`config.mk`:
```
export PLATFORM = ihp-sg13g2
export DESIGN_NAME = irq_prio_router
export DESIGN_NICKNAME = d
export VERILOG_FILES = /design/src/rtl/irq_prio_router_pkg.sv /design/src/rtl/irq_line_arbiter.sv /design/src/rtl/irq_prio_router.sv
export SDC_FILE = /design/constraint.sdc
export NUM_CORES = 1
export LEC_CHECK = 0
export BUFFER_PORTS_ARGS = -buffer_cell sg13g2_buf_4
export CAP_MARGIN = 20
export CORE_MARGIN = 20
export CORE_UTILIZATION = 40
export CTS_BUF_LIST = sg13g2_buf_8
export CTS_CLUSTER_SIZE = 7
export DETAILED_ROUTE_END_ITERATION = 8
export MAX_ROUTING_LAYER = Metal4
export PLACE_DENSITY = 0.65
export SLEW_MARGIN = 10
export SYNTH_ARGS = -nofsm -noshare
export SYNTH_HDL_FRONTEND = slang
export SYNTH_SLANG_ARGS = --single-unit
```
`constraint.sdc`:
```
create_clock -name clk -period 2.4 [get_ports clk]
set_input_delay 0.24 -clock clk [delete_from_list [all_inputs] [get_ports clk]]
set_output_delay 0.24 -clock clk [all_outputs]
set_load 0.1 [all_outputs]
```
`src/rtl/irq_prio_router_pkg.sv`:
```
// Route entry layout, status base address and source/slot id helpers shared by the router.
// Types and constants only: no latency, no flow control.
package irq_prio_router_pkg;

   localparam int EN_BIT   = 7;
   localparam int EDGE_BIT = 6;
   localparam int PRIO_LSB = 4;
   localparam int IDX_LSB  = 0;
   localparam int PRIO_W   = 2;
   localparam int IDX_W    = 4;
   localparam int ID_W     = 7;

   localparam logic [7:0] STATUS_BASE = 8'h80;

   typedef struct packed {
      logic              en;
      logic              edge_mode;
      logic [PRIO_W-1:0] prio;
      logic [IDX_W-1:0]  idx;
   } route_entry_t;

   function automatic int src_id(input int slot, input int ch, input int nch);
      return slot * nch + ch;
   endfunction

   // INT ids are packed per slot; NMI ids follow the INT block, one per slot.
   function automatic int slot_of(input int id, input int nsrc, input int nch);
      return (id < nsrc) ? id / nch : id - nsrc;
   endfunction

endpackage

```
`src/rtl/irq_line_arbiter.sv`:
```
// Per-CPU-line non-preemptive arbiter: highest priority wins, ties go to the lowest source id.
// Grant lands one edge after pending; on release the line idles exactly one cycle; no backpressure.
module irq_line_arbiter
   import irq_prio_router_pkg::*;
#(
   parameter int NSRC = 9
) (
   input  logic               clk,
   input  logic               rst_n,
   input  logic [NSRC-1:0]    pend,
   input  logic [2*NSRC-1:0]  prio,
   input  logic [NSRC-1:0]    mine,
   input  logic               ack,
   output logic               active,
   output logic [ID_W-1:0]    active_id,
   output logic               ack_hit
);

   logic              found;
   logic [PRIO_W-1:0] best_prio;
   logic [ID_W-1:0]   best_id;
   logic              hold;

   always_comb begin
      found     = 1'b0;
      best_prio = '0;
      best_id   = '0;
      hold      = 1'b0;
      // Scan downwards with >= so an equal-priority lower id overrides.
      for (int s = NSRC - 1; s >= 0; s--) begin
         if (pend[s] && mine[s] && (!found || prio[2*s +: 2] >= best_prio)) begin
            found     = 1'b1;
            best_prio = prio[2*s +: 2];
            best_id   = ID_W'(s);
         end
      end
      for (int s = 0; s < NSRC; s++) begin
         if (active_id == ID_W'(s)) hold = pend[s] & mine[s];
      end
   end

   assign ack_hit = ack & active;

   always_ff @(posedge clk or posedge rst_n) begin
      if (rst_n) begin
         active    <= 1'b0;
         active_id <= '0;
      end else if (active) begin
         // Releasing never grants in the same edge, giving the one idle cycle.
         if (!hold) begin
            active    <= 1'b0;
            active_id <= '0;
         end
      end else if (found) begin
         active    <= 1'b1;
         active_id <= best_id;
      end
   end

endmodule

```
`src/rtl/irq_prio_router.sv`:
```
// Routes tile INT/NMI requests to CPU INT/NMI lines with per-source priority, level/edge mode and acks.
// Req to line output is 2 edges, ack to slot_ack 1 edge, cfg read data 1 edge; no backpressure.
module irq_prio_router
   import irq_prio_router_pkg::*;
#(
   parameter int NUM_SLOTS       = 3,
   parameter int NUM_TILE_INT_CH = 2,
   parameter int NUM_CPU_INT     = 2,
   parameter int NUM_CPU_NMI     = 1,
   parameter int CFG_ADDR_WIDTH  = 8,
   parameter int NMI_MASKS_INT   = 1
) (
   input  logic                                 clk,
   input  logic                                 rst_n,
   input  logic [NUM_SLOTS*NUM_TILE_INT_CH-1:0] tile_int_req,
   input  logic [NUM_SLOTS-1:0]                 tile_nmi_req,
   input  logic [NUM_CPU_INT+NUM_CPU_NMI-1:0]   irq_ack,
   output logic [NUM_CPU_INT-1:0]               cpu_int,
   output logic [NUM_CPU_NMI-1:0]               cpu_nmi,
   output logic [NUM_SLOTS-1:0]                 slot_ack,
   input  logic                                 cfg_wr_en,
   input  logic                                 cfg_rd_en,
   input  logic [CFG_ADDR_WIDTH-1:0]            cfg_addr,
   input  logic [31:0]                          cfg_wdata,
   output logic [31:0]                          cfg_rdata
);

   localparam int NSRC  = NUM_SLOTS * NUM_TILE_INT_CH;
   localparam int NTOT  = NSRC + NUM_SLOTS;
   localparam int NLINE = NUM_CPU_INT + NUM_CPU_NMI;

   route_entry_t        entry_q [NTOT];
   logic [NTOT-1:0]     req, req_q, edge_q, pend, in_rng, clr;
   logic [NTOT-1:0]     mine [NLINE];
   logic [2*NTOT-1:0]   prio;
   logic [NLINE-1:0]    line_act, ack_hit;
   logic [ID_W-1:0]     line_id [NLINE];
   logic [NUM_SLOTS-1:0] slot_ack_n;
   logic [31:0]         rd_val;
   logic                nmi_mask;
   logic                unused_wdata;

   assign req          = {tile_nmi_req, tile_int_req};
   assign unused_wdata = |cfg_wdata[31:8];

   always_comb begin
      in_rng = '0;
      pend   = '0;
      prio   = '0;
      for (int s = 0; s < NTOT; s++) begin
         in_rng[s] = (s >= NSRC) ? (int'(entry_q[s].idx) < NUM_CPU_NMI)
                                 : (int'(entry_q[s].idx) < NUM_CPU_INT);
         prio[2*s +: 2] = entry_q[s].prio;
         pend[s] = entry_q[s].en & in_rng[s] & (entry_q[s].edge_mode ? edge_q[s] : req_q[s]);
      end
   end

   // INT entries index the INT lines, NMI entries index the NMI lines.
   always_comb begin
      for (int l = 0; l < NLINE; l++) begin
         mine[l] = '0;
         for (int s = 0; s < NTOT; s++) begin
            if (l < NUM_CPU_INT)
               mine[l][s] = (s < NSRC) && entry_q[s].en && (int'(entry_q[s].idx) == l);
            else
               mine[l][s] = (s >= NSRC) && entry_q[s].en && (int'(entry_q[s].idx) == l - NUM_CPU_INT);
         end
      end
   end

   for (genvar l = 0; l < NLINE; l++) begin : g_line
      irq_line_arbiter #(.NSRC(NTOT)) u_arb (
         .clk       (clk),
         .rst_n     (rst_n),
         .pend      (pend),
         .prio      (prio),
         .mine      (mine[l]),
         .ack       (irq_ack[l]),
         .active    (line_act[l]),
         .active_id (line_id[l]),
         .ack_hit   (ack_hit[l])
      );
   end

   always_comb begin
      clr        = '0;
      slot_ack_n = '0;
      for (int l = 0; l < NLINE; l++) begin
         for (int s = 0; s < NTOT; s++) begin
            if (ack_hit[l] && line_id[l] == ID_W'(s)) begin
               clr[s] = 1'b1;
               for (int k = 0; k < NUM_SLOTS; k++) begin
                  if (slot_of(s, NSRC, NUM_TILE_INT_CH) == k) slot_ack_n[k] = 1'b1;
               end
            end
         end
      end
   end

   always_comb begin
      rd_val = '0;
      for (int s = 0; s < NTOT; s++) begin
         if (cfg_addr == CFG_ADDR_WIDTH'(s)) rd_val = {24'h0, entry_q[s]};
      end
      for (int l = 0; l < NLINE; l++) begin
         if (cfg_addr == CFG_ADDR_WIDTH'(int'(STATUS_BASE) + l))
            rd_val = {24'h0, line_act[l], (line_act[l] ? line_id[l] : ID_W'(0))};
      end
   end

   always_ff @(posedge clk or posedge rst_n) begin
      if (rst_n) begin
         for (int s = 0; s < NTOT; s++) entry_q[s] <= '0;
         req_q     <= '0;
         edge_q    <= '0;
         slot_ack  <= '0;
         cfg_rdata <= '0;
      end else begin
         req_q    <= req;
         slot_ack <= slot_ack_n;
         // A fresh rising edge beats a same-cycle ack clear.
         for (int s = 0; s < NTOT; s++) begin
            if (!entry_q[s].en || !entry_q[s].edge_mode || !in_rng[s])
               edge_q[s] <= 1'b0;
            else
               edge_q[s] <= (req[s] & ~req_q[s]) | (edge_q[s] & ~clr[s]);
         end
         for (int s = 0; s < NTOT; s++) begin
            if (cfg_wr_en && cfg_addr == CFG_ADDR_WIDTH'(s)) begin
               entry_q[s].en        <= cfg_wdata[EN_BIT];
               entry_q[s].edge_mode <= cfg_wdata[EDGE_BIT];
               entry_q[s].prio      <= cfg_wdata[PRIO_LSB +: PRIO_W];
               entry_q[s].idx       <= cfg_wdata[IDX_LSB +: IDX_W];
            end
         end
         if (cfg_rd_en) cfg_rdata <= rd_val;
      end
   end

   assign nmi_mask = (NMI_MASKS_INT != 0) && (|line_act[NLINE-1:NUM_CPU_INT]);
   assign cpu_int  = line_act[NUM_CPU_INT-1:0] & ~{NUM_CPU_INT{nmi_mask}};
   assign cpu_nmi  = line_act[NLINE-1:NUM_CPU_INT];

endmodule

```
==> results by group, run 1 <==
Timing
  • Minimum clock period: 1.92 ns
  • Hold Vio Cnt, Final: 0
  • Fin. max-slew vios: 0
  • Worst Tran Pin Value: 0.521 ns
  • Unrepaired setup endpoints after global routing: false
  • Final setup fails: 0
  • Max-fanout violation count: 1
  • Clk_skew: 0.00537 ns
  • Maximum clock frequency: 520 MHz
  • Max-slew headroom: 0.792
  • Setup TNS: 0 ns
  • Final worst path period share: 0.802

Floorplan
  • Tap cell count: 0
  • Initial Utilization: 0.415
  • Core Area: 29900 um^2
  • Die Ht: 216 um
  • # rows: 45
  • Die W: 216 um
  • Io pins: 94
  • Die ar.: 46700 um^2

Route
  • ANT nets after route: 0
  • Vias per cell: 6.79
  • Drt total wl: 27500 um
  • Initial DRC Count: 298
  • Vias: 5755
  • Routed WL per cell: 32.5 um
  • Top Metal Used: Metal4
  • Wire length on Metal2: 13600 um
  • Drt first pass iters: 5
  • Routed wl Metal4: 906 um
  • Metal3 wire length: 13100 um
  • DR DRC count: 0

Setup path
  • R2R Setup Slk: 0.48 ns
  • Arrival time worst endpoint: 2.10 ns
  • CP Depth: 10
  • Setup CP Type: register to register
  • Startpoint Class: register
  • Critical R2R Launch: entry_q[38]
  • Worst setup path startpoint: entry_q[38]
  • Critical-path top delay cell: or4_2
  • CP top delay family: simple AND/OR/NAND/NOR gates
  • CP Cell Sequence: mux2_2, and4_2, a22oi_1, buf_1, and2_1, a221oi_1, or4_2, a21oi_2, nand3b_1, a21oi_1
  • Sum of buffers and inverters on the critical path: 1
  • RR Endpoint: g_line[1].u_arb.active_id[2]
  • Reg2reg path depth: 10
  • CP endpoint: g_line[1].u_arb.active_id[2]
  • CP required: 2.57 ns
  • CP max stage delay: 0.27 ns
  • Worst Setup End Kind: register
  • Max FO, Critical Path: 6

Place
  • GPL Wtd Cong: 0.647
  • Post-DP HPWL: 21400 um
  • Port Buffers: 45

CTS
  • CTS Buffer Depth: 3
  • Clock slew at reported path FFs: 0.02 ns
  • Post_cts resized: 0
  • Postcts setup bufs: 0
  • Sink Count: 113
  • Number of CTS-inserted buffers: 49
  • H-Tree Depth: 5
  • Root Driver: buf_8
  • CTS tree: built
  • Clock latency on the worst-skew pair: 0.30 ns
  • Hold Buf Count CTS: 0

Logic synthesis
  • Synth Warn #: 1
  • Syn Std Cell Area: 12400 um^2
  • Syn Area/Cell: 16.7 um^2
  • Top cells by area, synth: dfrbpq_1, mux2_1, buf_1
  • Yosys cell types: 38
  • Post-synth top area share: 0.447
  • Seq/Total Area, Yosys: 0.447
  • Yosys top cell by area: dfrbpq_1
  • Synth Flop Type: dfrbpq_1
  • Mapped Cells: 743
  • Seq cells post-synth: 113

Min path
  • Worst Hold Class: input pin to register

Global routing
  • Initial antenna violation count: 0
  • Pin count of the biggest net entering global routing: 17
  • GRT Resource Usage Total: 0.109
  • GRT Residual Overflow: 0
  • Vias in the first global route: 5917
  • First-pass GRT wire length: 41900 um

Status
  • Outcome: complete, but fails checks
  • Failing checks: fanout limit

Cells and area
  • Ratio of cells with drive above 1 in the final layout: 0.138
  • Final #Nets: 890
  • Most common cell after layout, fill and taps aside: dfrbpq_1
  • Commonest non-fill, non-tap cells in the layout: dfrbpq_1, mux2_1, inv_1
  • Register area: 5540 um^2
  • Antenna diode instance count: 0
  • Area of the multi-input gates: 5880 um^2
  • Filler Cell Count: 1749
  • Area Growth Syn to Fin: 13.8%

Power
  • Clock share of power: 0.388
  • Overall Power: 0.00572 W
  • Maximum vdd drop: 6.16 mV
  • Combinational share of power: 0.121
  • Int Pwr: 0.00445 W
  • NetSw: 0.00127 W
  • Switching Share: 0.222
  • Sequential power share: 0.491
  • Power Density: 405 nW/um^2
  • Lkg Pwr: 1070 nW

Run
  • Max Cap Viol: 0
==> state kept, by name, summed over array words and instances (netlist names) <==
name / flops
edge_q: 9
entry_q: 72
g_line.u_arb.active_id: 9
slot_ack: 3
cfg_rdata: 8
g_line.u_arb.active: 3
req_q: 9
==> metal layers <==
metal   global-route usage  up-vias
Metal5                   -        -
Metal4             0.00356        0
Metal3               0.134      165
Metal2               0.181     2693
Metal1                   -     2897
==> through the flow <==
stage                      util  instance area (um^2)  hold WS [ns]  std cells  worst slack [ns]
final                     0.472                 14100        0.0330        847             0.476
after CTS                 0.472                 14100        0.0170        847             0.498
after detailed placement  0.430                 12900         0.294        783             0.510
after global placement    0.430                 12900         0.289        783             0.530
after floorplan               -                 12600         0.272        766            0.0135
after global routing      0.472                 14100       0.00138        847             0.329
==> cells by family after synthesis <==
logic type,share of synthesized area
AOI/OAI and AO/OA,0.116
buffers and inverters,0.0785
DFF,0.447
muxes,0.152
other,0.000586
and+or+nand+nor,0.206
==> layout make-up <==
type / instances / area share
timing repair buffer: 98 / 0.0737
clock buffer: 49 / 0.0820
inverter: 43 / 0.0167
multi-input combinational: 505 / 0.417
tie: 24 / 0.0124
sequential: 113 / 0.393
clock inverter: 15 / 0.00579
==> power groups by stage <==
| stage | Clock (W) | Sequential, W | Combinational [W] |
|---|---|---|---|
| finish | 0.00221 | 0.00281 | 0.000692 |
| global route | 0.00233 | 0.00282 | 0.000745 |
| floorplan | 0 | 0.00285 | 0.000471 |
| global placement | 0 | 0.00282 | 0.000679 |
| CTS | 0.00222 | 0.00281 | 0.000687 |
| detailed placement | 0 | 0.00283 | 0.000683 |
==> cells in the mapped netlist (8+ instances only) <==
| cell | number |
|---|---|
| nand4_1 | 21 |
| inv_1 | 42 |
| buf_8 | 8 |
| nand2b_1 | 14 |
| a221oi_1 | 15 |
| nand2_1 | 44 |
| o21ai_1 | 43 |
| mux2_1 | 86 |
| a21oi_1 | 35 |
| nor2_1 | 38 |
| nor2b_1 | 29 |
| and3_1 | 12 |
| a22oi_1 | 37 |
| and4_1 | 12 |
| nor3_1 | 14 |
| buf_1 | 69 |
| and2_1 | 16 |
| dfrbpq_1 | 113 |
| nand3_1 | 42 |
==> worst min path at each step <==
| stage | startpoint | endpoint | slack [ns] | cells after the start |
|---|---|---|---|---|
| 2_1_floorplan | tile_int_req[0] | req_q[0] | 0.27 | 0 |
| 3_3_place_gp | cfg_rdata[6] | cfg_rdata[6] | 0.29 | 2 |
| 3_5_place_dp | cfg_rdata[1] | cfg_rdata[1] | 0.29 | 2 |
| 4_1_cts | tile_nmi_req[1] | req_q[7] | 0.02 | 1 |
| 5_1_grt | tile_nmi_req[1] | req_q[7] | 0.001 | 1 |
| 6_report | tile_int_req[1] | req_q[1] | 0.03 | 1 |
(Power assumes the default switching activity.)
==> run 2: changes to the inputs <==
Settings changed: ABC_AREA from default to 1.
Clock period 2.4 ns to 1.6 ns, I/O delays scaled along.
==> run 2 against run 1 <==
The flow finishes with violations (fanout limit, setup timing). Sequential power rose by 51%. Cell area rose by 3.2%. Worst setup slack got worse by 0.79 ns. Area after synthesis fell by 9.4%. Global-route usage rose by 1.6 points. Flip-flop and latch count did not move. Largest cell class is now registers.
==> results by group, run 2 <==
Timing
  • Max-slew headroom: 0.869
  • Max-fanout violation count: 1
  • Unrepaired setup endpoints after global routing: true
  • Worst Tran Pin Value: 0.329 ns
  • Final worst path period share: 1.19
  • Setup ws final: -0.311 ns
  • Clk_skew: 0.00892 ns
  • Setup TNS: -2.37 ns
  • Hold Vio Cnt, Final: 0
  • Maximum clock frequency: 523 MHz
  • Minimum clock period: 1.91 ns
  • Final setup fails: 12
  • Fin. max-slew vios: 0

Status
  • Outcome: complete, but fails checks
  • Failing checks: fanout limit, setup timing

Logic synthesis
  • Top cells by area, synth: dfrbpq_1, nand2_1, o21ai_1
  • Syn Std Cell Area: 11200 um^2
  • Seq/Total Area, Yosys: 0.493
  • Synth Warn #: 1
  • Most instantiated cells after synthesis: nand2_1, dfrbpq_1, o21ai_1
  • Synth Flop Type: dfrbpq_1
  • Mapped Cells: 798
  • Yosys top cell by area: dfrbpq_1
  • Count leader, synth: nand2_1
  • Post-synth top area share: 0.493
  • Yosys cell types: 33
  • Seq cells post-synth: 113
  • Syn Area/Cell: 14.1 um^2

Setup path
  • CP required: 1.78 ns
  • RR Endpoint: g_line[0].u_arb.active_id[0]
  • Startpoint Class: register
  • Worst Setup End Kind: register
  • Critical R2R Launch: entry_q[27]
  • Reg2reg path depth: 21
  • R2R Setup Slk: -0.31 ns
  • Arrival time worst endpoint: 2.09 ns
  • Max FO, Critical Path: 3
  • Setup CP Type: register to register

Floorplan
  • Io pins: 94
  • Core Area: 27200 um^2
  • Die W: 208 um
  • Die ar.: 43100 um^2
  • Initial Utilization: 0.414
  • # rows: 43
  • Tap cell count: 0
  • Die Ht: 208 um

Route
  • Routed WL per cell: 26.7 um
  • Vias per cell: 5.94
  • Drt first pass iters: 4
  • Vias: 6388
  • Drt total wl: 28700 um
  • ANT nets after route: 0
  • DR DRC count: 0
  • Initial DRC Count: 312

Power
  • Power Density: 580 nW/um^2
  • Maximum vdd drop: 11.5 mV
  • Lkg Pwr: 861 nW
  • Overall Power: 0.00845 W

CTS
  • Clock latency on the worst-skew pair: 0.31 ns
  • CTS tree: built
  • H-Tree Depth: 5
  • Clock slew at reported path FFs: 0.02 ns
  • Sink Count: 113
  • CTS Buffer Depth: 3
  • Number of CTS-inserted buffers: 49
  • Root Driver: buf_8

Cells and area
  • Final #Nets: 1118
  • Antenna diode instance count: 0
  • Ratio of cells with drive above 1 in the final layout: 0.160
  • Max reg flops: 72
  • Top reg by flops: entry_q
  • Area Growth Syn to Fin: 29.6%
  • Post-layout util: 0.536
  • Commonest non-fill, non-tap cells in the layout: nand2_1, buf_1, dfrbpq_1

Global routing
  • GRT Residual Overflow: 0
  • Vias in the first global route: 6366
  • GRT Resource Usage Total: 0.125
  • Initial antenna violation count: 0
  • Pin count of the biggest net entering global routing: 17
  • First-pass GRT wire length: 43300 um

Place
  • Port Buffers: 45
  • Post-DP HPWL: 22800 um
  • GPL Wtd Cong: 0.656

Min path
  • Hold EP: entry_q[26]
  • Worst Hold Class: input pin to register
  • HP Start: cfg_wdata[2]
  • Hold path depth: 3

Run
  • Max Cap Viol: 0
## run 2: changes by cell type after synthesis, moves of 8 or more
| cell | change |
|---|---|
| and2_1 | -8 |
| a21oi_1 | -12 |
| nand2_2 | +21 |
| inv_1 | +43 |
| buf_8 | -8 |
| and4_1 | -11 |
| o21ai_1 | +55 |
| and3_1 | -11 |
| nor4_1 | +9 |
| buf_1 | -28 |
| nor2b_1 | -13 |
| nand2_1 | +134 |
| mux2_1 | -85 |
| nor2_1 | +12 |
## run 2: how the worst max path moves through the flow
stage / startpoint / to / slack, ns / cells past startpoint
floorplan: entry_q[25] / g_line[1].u_arb.active_id[1] / -0.10 / 22
global placement: entry_q[33] / g_line[0].u_arb.active_id[1] / -0.20 / 21
detailed placement: entry_q[33] / g_line[0].u_arb.active_id[1] / -0.24 / 22
CTS: entry_q[27] / g_line[0].u_arb.active_id[0] / -0.25 / 23
global route: entry_q[26] / g_line[0].u_arb.active_id[1] / -0.50 / 21
finish: entry_q[27] / g_line[0].u_arb.active_id[0] / -0.31 / 21
## run 2: routing by layer
layer   wire length, um  up-vias  global-route usage  part of all wire
Metal5                0        -                   -                 0
Metal4             1460        0             0.00104             0.051
Metal3            12800      213               0.146              0.45
Metal2            14400     2908               0.223              0.50
Metal1                -     3267                   -                 -
## run 2: what timing repair did
action	CTS	global route
pin swaps	3	14
endpoints found under the setup margin	12	12
hold endpoints to repair	9	0
setup buffers	5	9
hold buffers	9	0
resized for setup	10	14
## run 2: cell families after synthesis
group	after synthesis	share of synthesized area
AO/OA/AOI/OAI	168	0.147
buffers and inverters	132	0.0730
flip-flops	113	0.493
multiplexers	1	0.00162
other	1	0.000646
AND/OR/NAND/NOR	383	0.285
## run 2: stage by stage
stage / area [um^2] / setup slack (ns) / hold slack [ns] / std cells
global route: 14600 / -0.496 / 0.0294 / 1076
CTS: 14400 / -0.245 / 0.0183 / 1067
global placement: 13000 / -0.198 / 0.256 / 988
finish: 14600 / -0.311 / 0.0433 / 1076
detailed placement: 13000 / -0.244 / 0.256 / 988
floorplan: 11400 / -0.104 / 0.192 / 821
## run 2: cell type report
cell class / count / area (um^2)
inverters: 89 / 506
multi-input cells: 552 / 4950
repair buffers: 233 / 2140
clock inverters: 16 / 87.1
flip-flops and latches: 113 / 5540
clock buffers: 49 / 1160
tie cells: 24 / 174
fillers: 1601 / 12600
## run 2: where the power goes
part	internal, W	switching (W)
Clock	0.00226	0.00105
Combinational	0.000269	0.000630
Sequential	0.00409	0.000145
## run 2: worst max-delay path, stage by stage (launching register included)
cell and delay (ns):
dfrbpq_2 0.19, inv_4 0.02, nand2_2 0.06, nor2_2 0.11, nand4_1 0.14, buf_2 0.12
nand2_2 0.03, nand2_2 0.05, nand2_1 0.05, nand2_2 0.06, nand2_2 0.04, nand3_1 0.12
o21ai_1 0.18, a21oi_2 0.06, o21ai_1 0.13, nand3_1 0.09, nand2_1 0.06, nand2_2 0.06
nand2_2 0.04, nand2_2 0.06, nand3_1 0.05, nand2_1 0.06
==> run 3: changes to the inputs <==
Settings changed: PLACE_DENSITY 0.65 to 0.7.
==> run 3 against run 2 <==
Clock power barely moved. Critical endpoint unchanged. Utilization grew 0.67 points. Register-to-register slack lost 0.06 ns. Flip-flop and latch count unchanged. Sequential share of layout area fell by 0.49 points. Cell area up 1.2%. Count of clock-buffer cells in the layout unchanged. The run still ends with fanout limit, setup timing unresolved. Power up 0.30%. Global-route usage fell by 0.47 points. Worst setup slack worse by 0.055 ns. Critical path type unchanged.
==> results by group, run 3 (synthesized netlist as in run 2, its figures left out) <==
Status
  • Outcome: complete, but fails checks
  • Failing checks: fanout limit, setup timing

Timing
  • Setup ws final: -0.366 ns
  • Final worst path period share: 1.23
  • Unrepaired setup endpoints after global routing: true
  • Final setup fails: 8
  • Worst Tran Pin Value: 0.405 ns
  • Hold Vio Cnt, Final: 0
  • Max-slew headroom: 0.839
  • Max-fanout violation count: 1
  • Minimum clock period: 1.97 ns
  • Maximum clock frequency: 509 MHz
  • Worst hold slack: 0.0466 ns
  • Clk_skew: 0.00737 ns
  • Fin. max-slew vios: 0

Power
  • Switching Share: 0.218
  • Int Pwr: 0.00662 W
  • NetSw: 0.00185 W
  • Power Density: 575 nW/um^2
  • Clock share of power: 0.394
  • Combinational share of power: 0.107
  • Sequential power share: 0.499
  • Lkg Pwr: 860 nW
  • Maximum vdd drop: 8.56 mV

Cells and area
  • Filler Cell Count: 1556
  • Top reg by flops: entry_q
  • Ratio of cells with drive above 1 in the final layout: 0.162
  • Area Growth Syn to Fin: 31.2%
  • Most common cell after layout, fill and taps aside: buf_1
  • Final #Nets: 1142
  • Commonest non-fill, non-tap cells in the layout: buf_1, nand2_1, dfrbpq_1
  • Layout Cells excl Fill: 1099
  • Post-route cell area: 14700 um^2
  • Max reg flops: 72
  • Antenna diode instance count: 0

Setup path
  • Worst Setup End Kind: register
  • Max FO, Critical Path: 3
  • R2R Setup Slk: -0.37 ns
  • RR Endpoint: g_line[0].u_arb.active_id[0]
  • CP required: 1.78 ns
  • Most common cell on crit path: buf_1
  • Critical-path top delay cell: dfrbpq_1
  • CP Cell Sequence: inv_2, nand2_1, nand2_2, nand4_1, buf_2, buf_1, and2_1, buf_1, nand2b_1, nand3_1, nand2b_1, o21ai_1, buf_1, o21ai_1, buf_1, buf_1, buf_1, a21oi_1, or2_1, nand2_1
  • Startpoint Class: register
  • Arrival time worst endpoint: 2.15 ns
  • Setup CP Type: register to register
  • CP max stage delay: 0.20 ns
  • Critical R2R Launch: entry_q[30]
  • Reg2reg path depth: 20
  • Worst setup path startpoint: entry_q[30]

Floorplan
  • Core Area: 27200 um^2
  • Die Ht: 208 um
  • Die ar.: 43100 um^2
  • Io pins: 94
  • # rows: 43
  • Die W: 208 um
  • Initial Utilization: 0.414
  • Tap cell count: 0

Global routing
  • First-pass GRT wire length: 42500 um
  • GRT Residual Overflow: 0
  • GRT Resource Usage Total: 0.120
  • Vias in the first global route: 6483
  • Initial antenna violation count: 0
  • Pin count of the biggest net entering global routing: 17

Route
  • Vias: 6538
  • DR DRC count: 0
  • ANT nets after route: 0
  • Vias per cell: 5.95
  • Drt first pass iters: 5
  • Initial DRC Count: 402
  • Drt total wl: 27800 um
  • Routed WL per cell: 25.3 um

CTS
  • Sink Count: 113
  • Clock latency on the worst-skew pair: 0.31 ns
  • Number of CTS-inserted buffers: 49
  • CTS tree: built
  • Clock slew at reported path FFs: 0.02 ns
  • H-Tree Depth: 5
  • CTS Buffer Depth: 3
  • Root Driver: buf_8

Min path
  • Hold path depth: 3
  • HP Start: cfg_wdata[7]
  • Hold EP: entry_q[15]
  • Worst Hold Class: input pin to register

Place
  • Pre-CTS setup slack: -0.285 ns
  • GPL Wtd Cong: 0.631
  • Post-DP HPWL: 21400 um
  • Placed Area: 13000 um^2
  • Placed insts: 991
  • Port Buffers: 45

Run
  • Max Cap Viol: 0
run 3: cell count changes in the layout (fill, tap and decap cells not counted), moves of 3 or more:
| cell | before | now |
|---|---|---|
| a21oi_2 | 3 | 7 |
| a21oi_1 | 23 | 19 |
| buf_2 | 13 | 16 |
| buf_1 | 164 | 187 |
run 3: cell type report:
type                            instances  area (um^2)  share of cell area
Multi-Input combinational cell        552         4980               0.338
Sequential cell                       113         5540               0.376
Timing Repair Buffer                  257         2300               0.156
Clock inverter                         15         81.6             0.00554
Tie cell                               24          174              0.0118
Clock buffer                           49         1160              0.0784
Inverter                               89          506              0.0344
run 3: per-stage QoR:
step                      setup TNS [ns]  power [W]   util
after floorplan                   -0.651    0.00481      -
after global placement             -1.51    0.00510  0.478
after detailed placement           -1.99    0.00511  0.478
after CTS                          -1.83    0.00846  0.537
after global routing               -4.02    0.00872  0.543
final                              -2.70    0.00847  0.543
run 3: how the worst max path moves through the flow:
stage | to | slack (ns) | cells after the start
3_3_place_gp | g_line[0].u_arb.active_id[0] | -0.23 | 21
2_1_floorplan | g_line[1].u_arb.active_id[1] | -0.10 | 22
4_1_cts | g_line[0].u_arb.active_id[0] | -0.26 | 21
3_5_place_dp | g_line[0].u_arb.active_id[0] | -0.29 | 21
6_report | g_line[0].u_arb.active_id[0] | -0.37 | 20
5_1_grt | g_line[0].u_arb.active_id[0] | -0.54 | 19
run 3: what timing repair did:
item	4_1_cts	5_1_grt
pin swaps	16	13
hold buffers	9	0
endpoints found under the setup margin	11	12
resized for setup	9	19
setup buffers	24	14
cloned	0	0
endpoints found under the hold margin	9	0
run 3: per-layer routing:
| metal | vias up | track usage | wire [um] |
|---|---|---|---|
| Metal5 | - | - | 0 |
| Metal4 | 0 | 0.00364 | 1510 |
| Metal1 | 3323 | - | - |
| Metal2 | 2984 | 0.205 | 13500 |
| Metal3 | 231 | 0.146 | 12800 |
run 3: critical path: cells and delay by family (launching register included):
kind	cells	cell delay, ns
compound gates	3	0.27
flops	1	0.20
buf+inv	8	0.62
simple gates	9	0.74
run 3: power groups by stage:
stage	sequential, W	clock [W]	combinational (W)
2_1_floorplan	0.00428	0	0.000532
3_3_place_gp	0.00425	0	0.000855
3_5_place_dp	0.00425	0	0.000861
4_1_cts	0.00423	0.00334	0.000886
5_1_grt	0.00425	0.00350	0.000975
6_report	0.00423	0.00334	0.000905
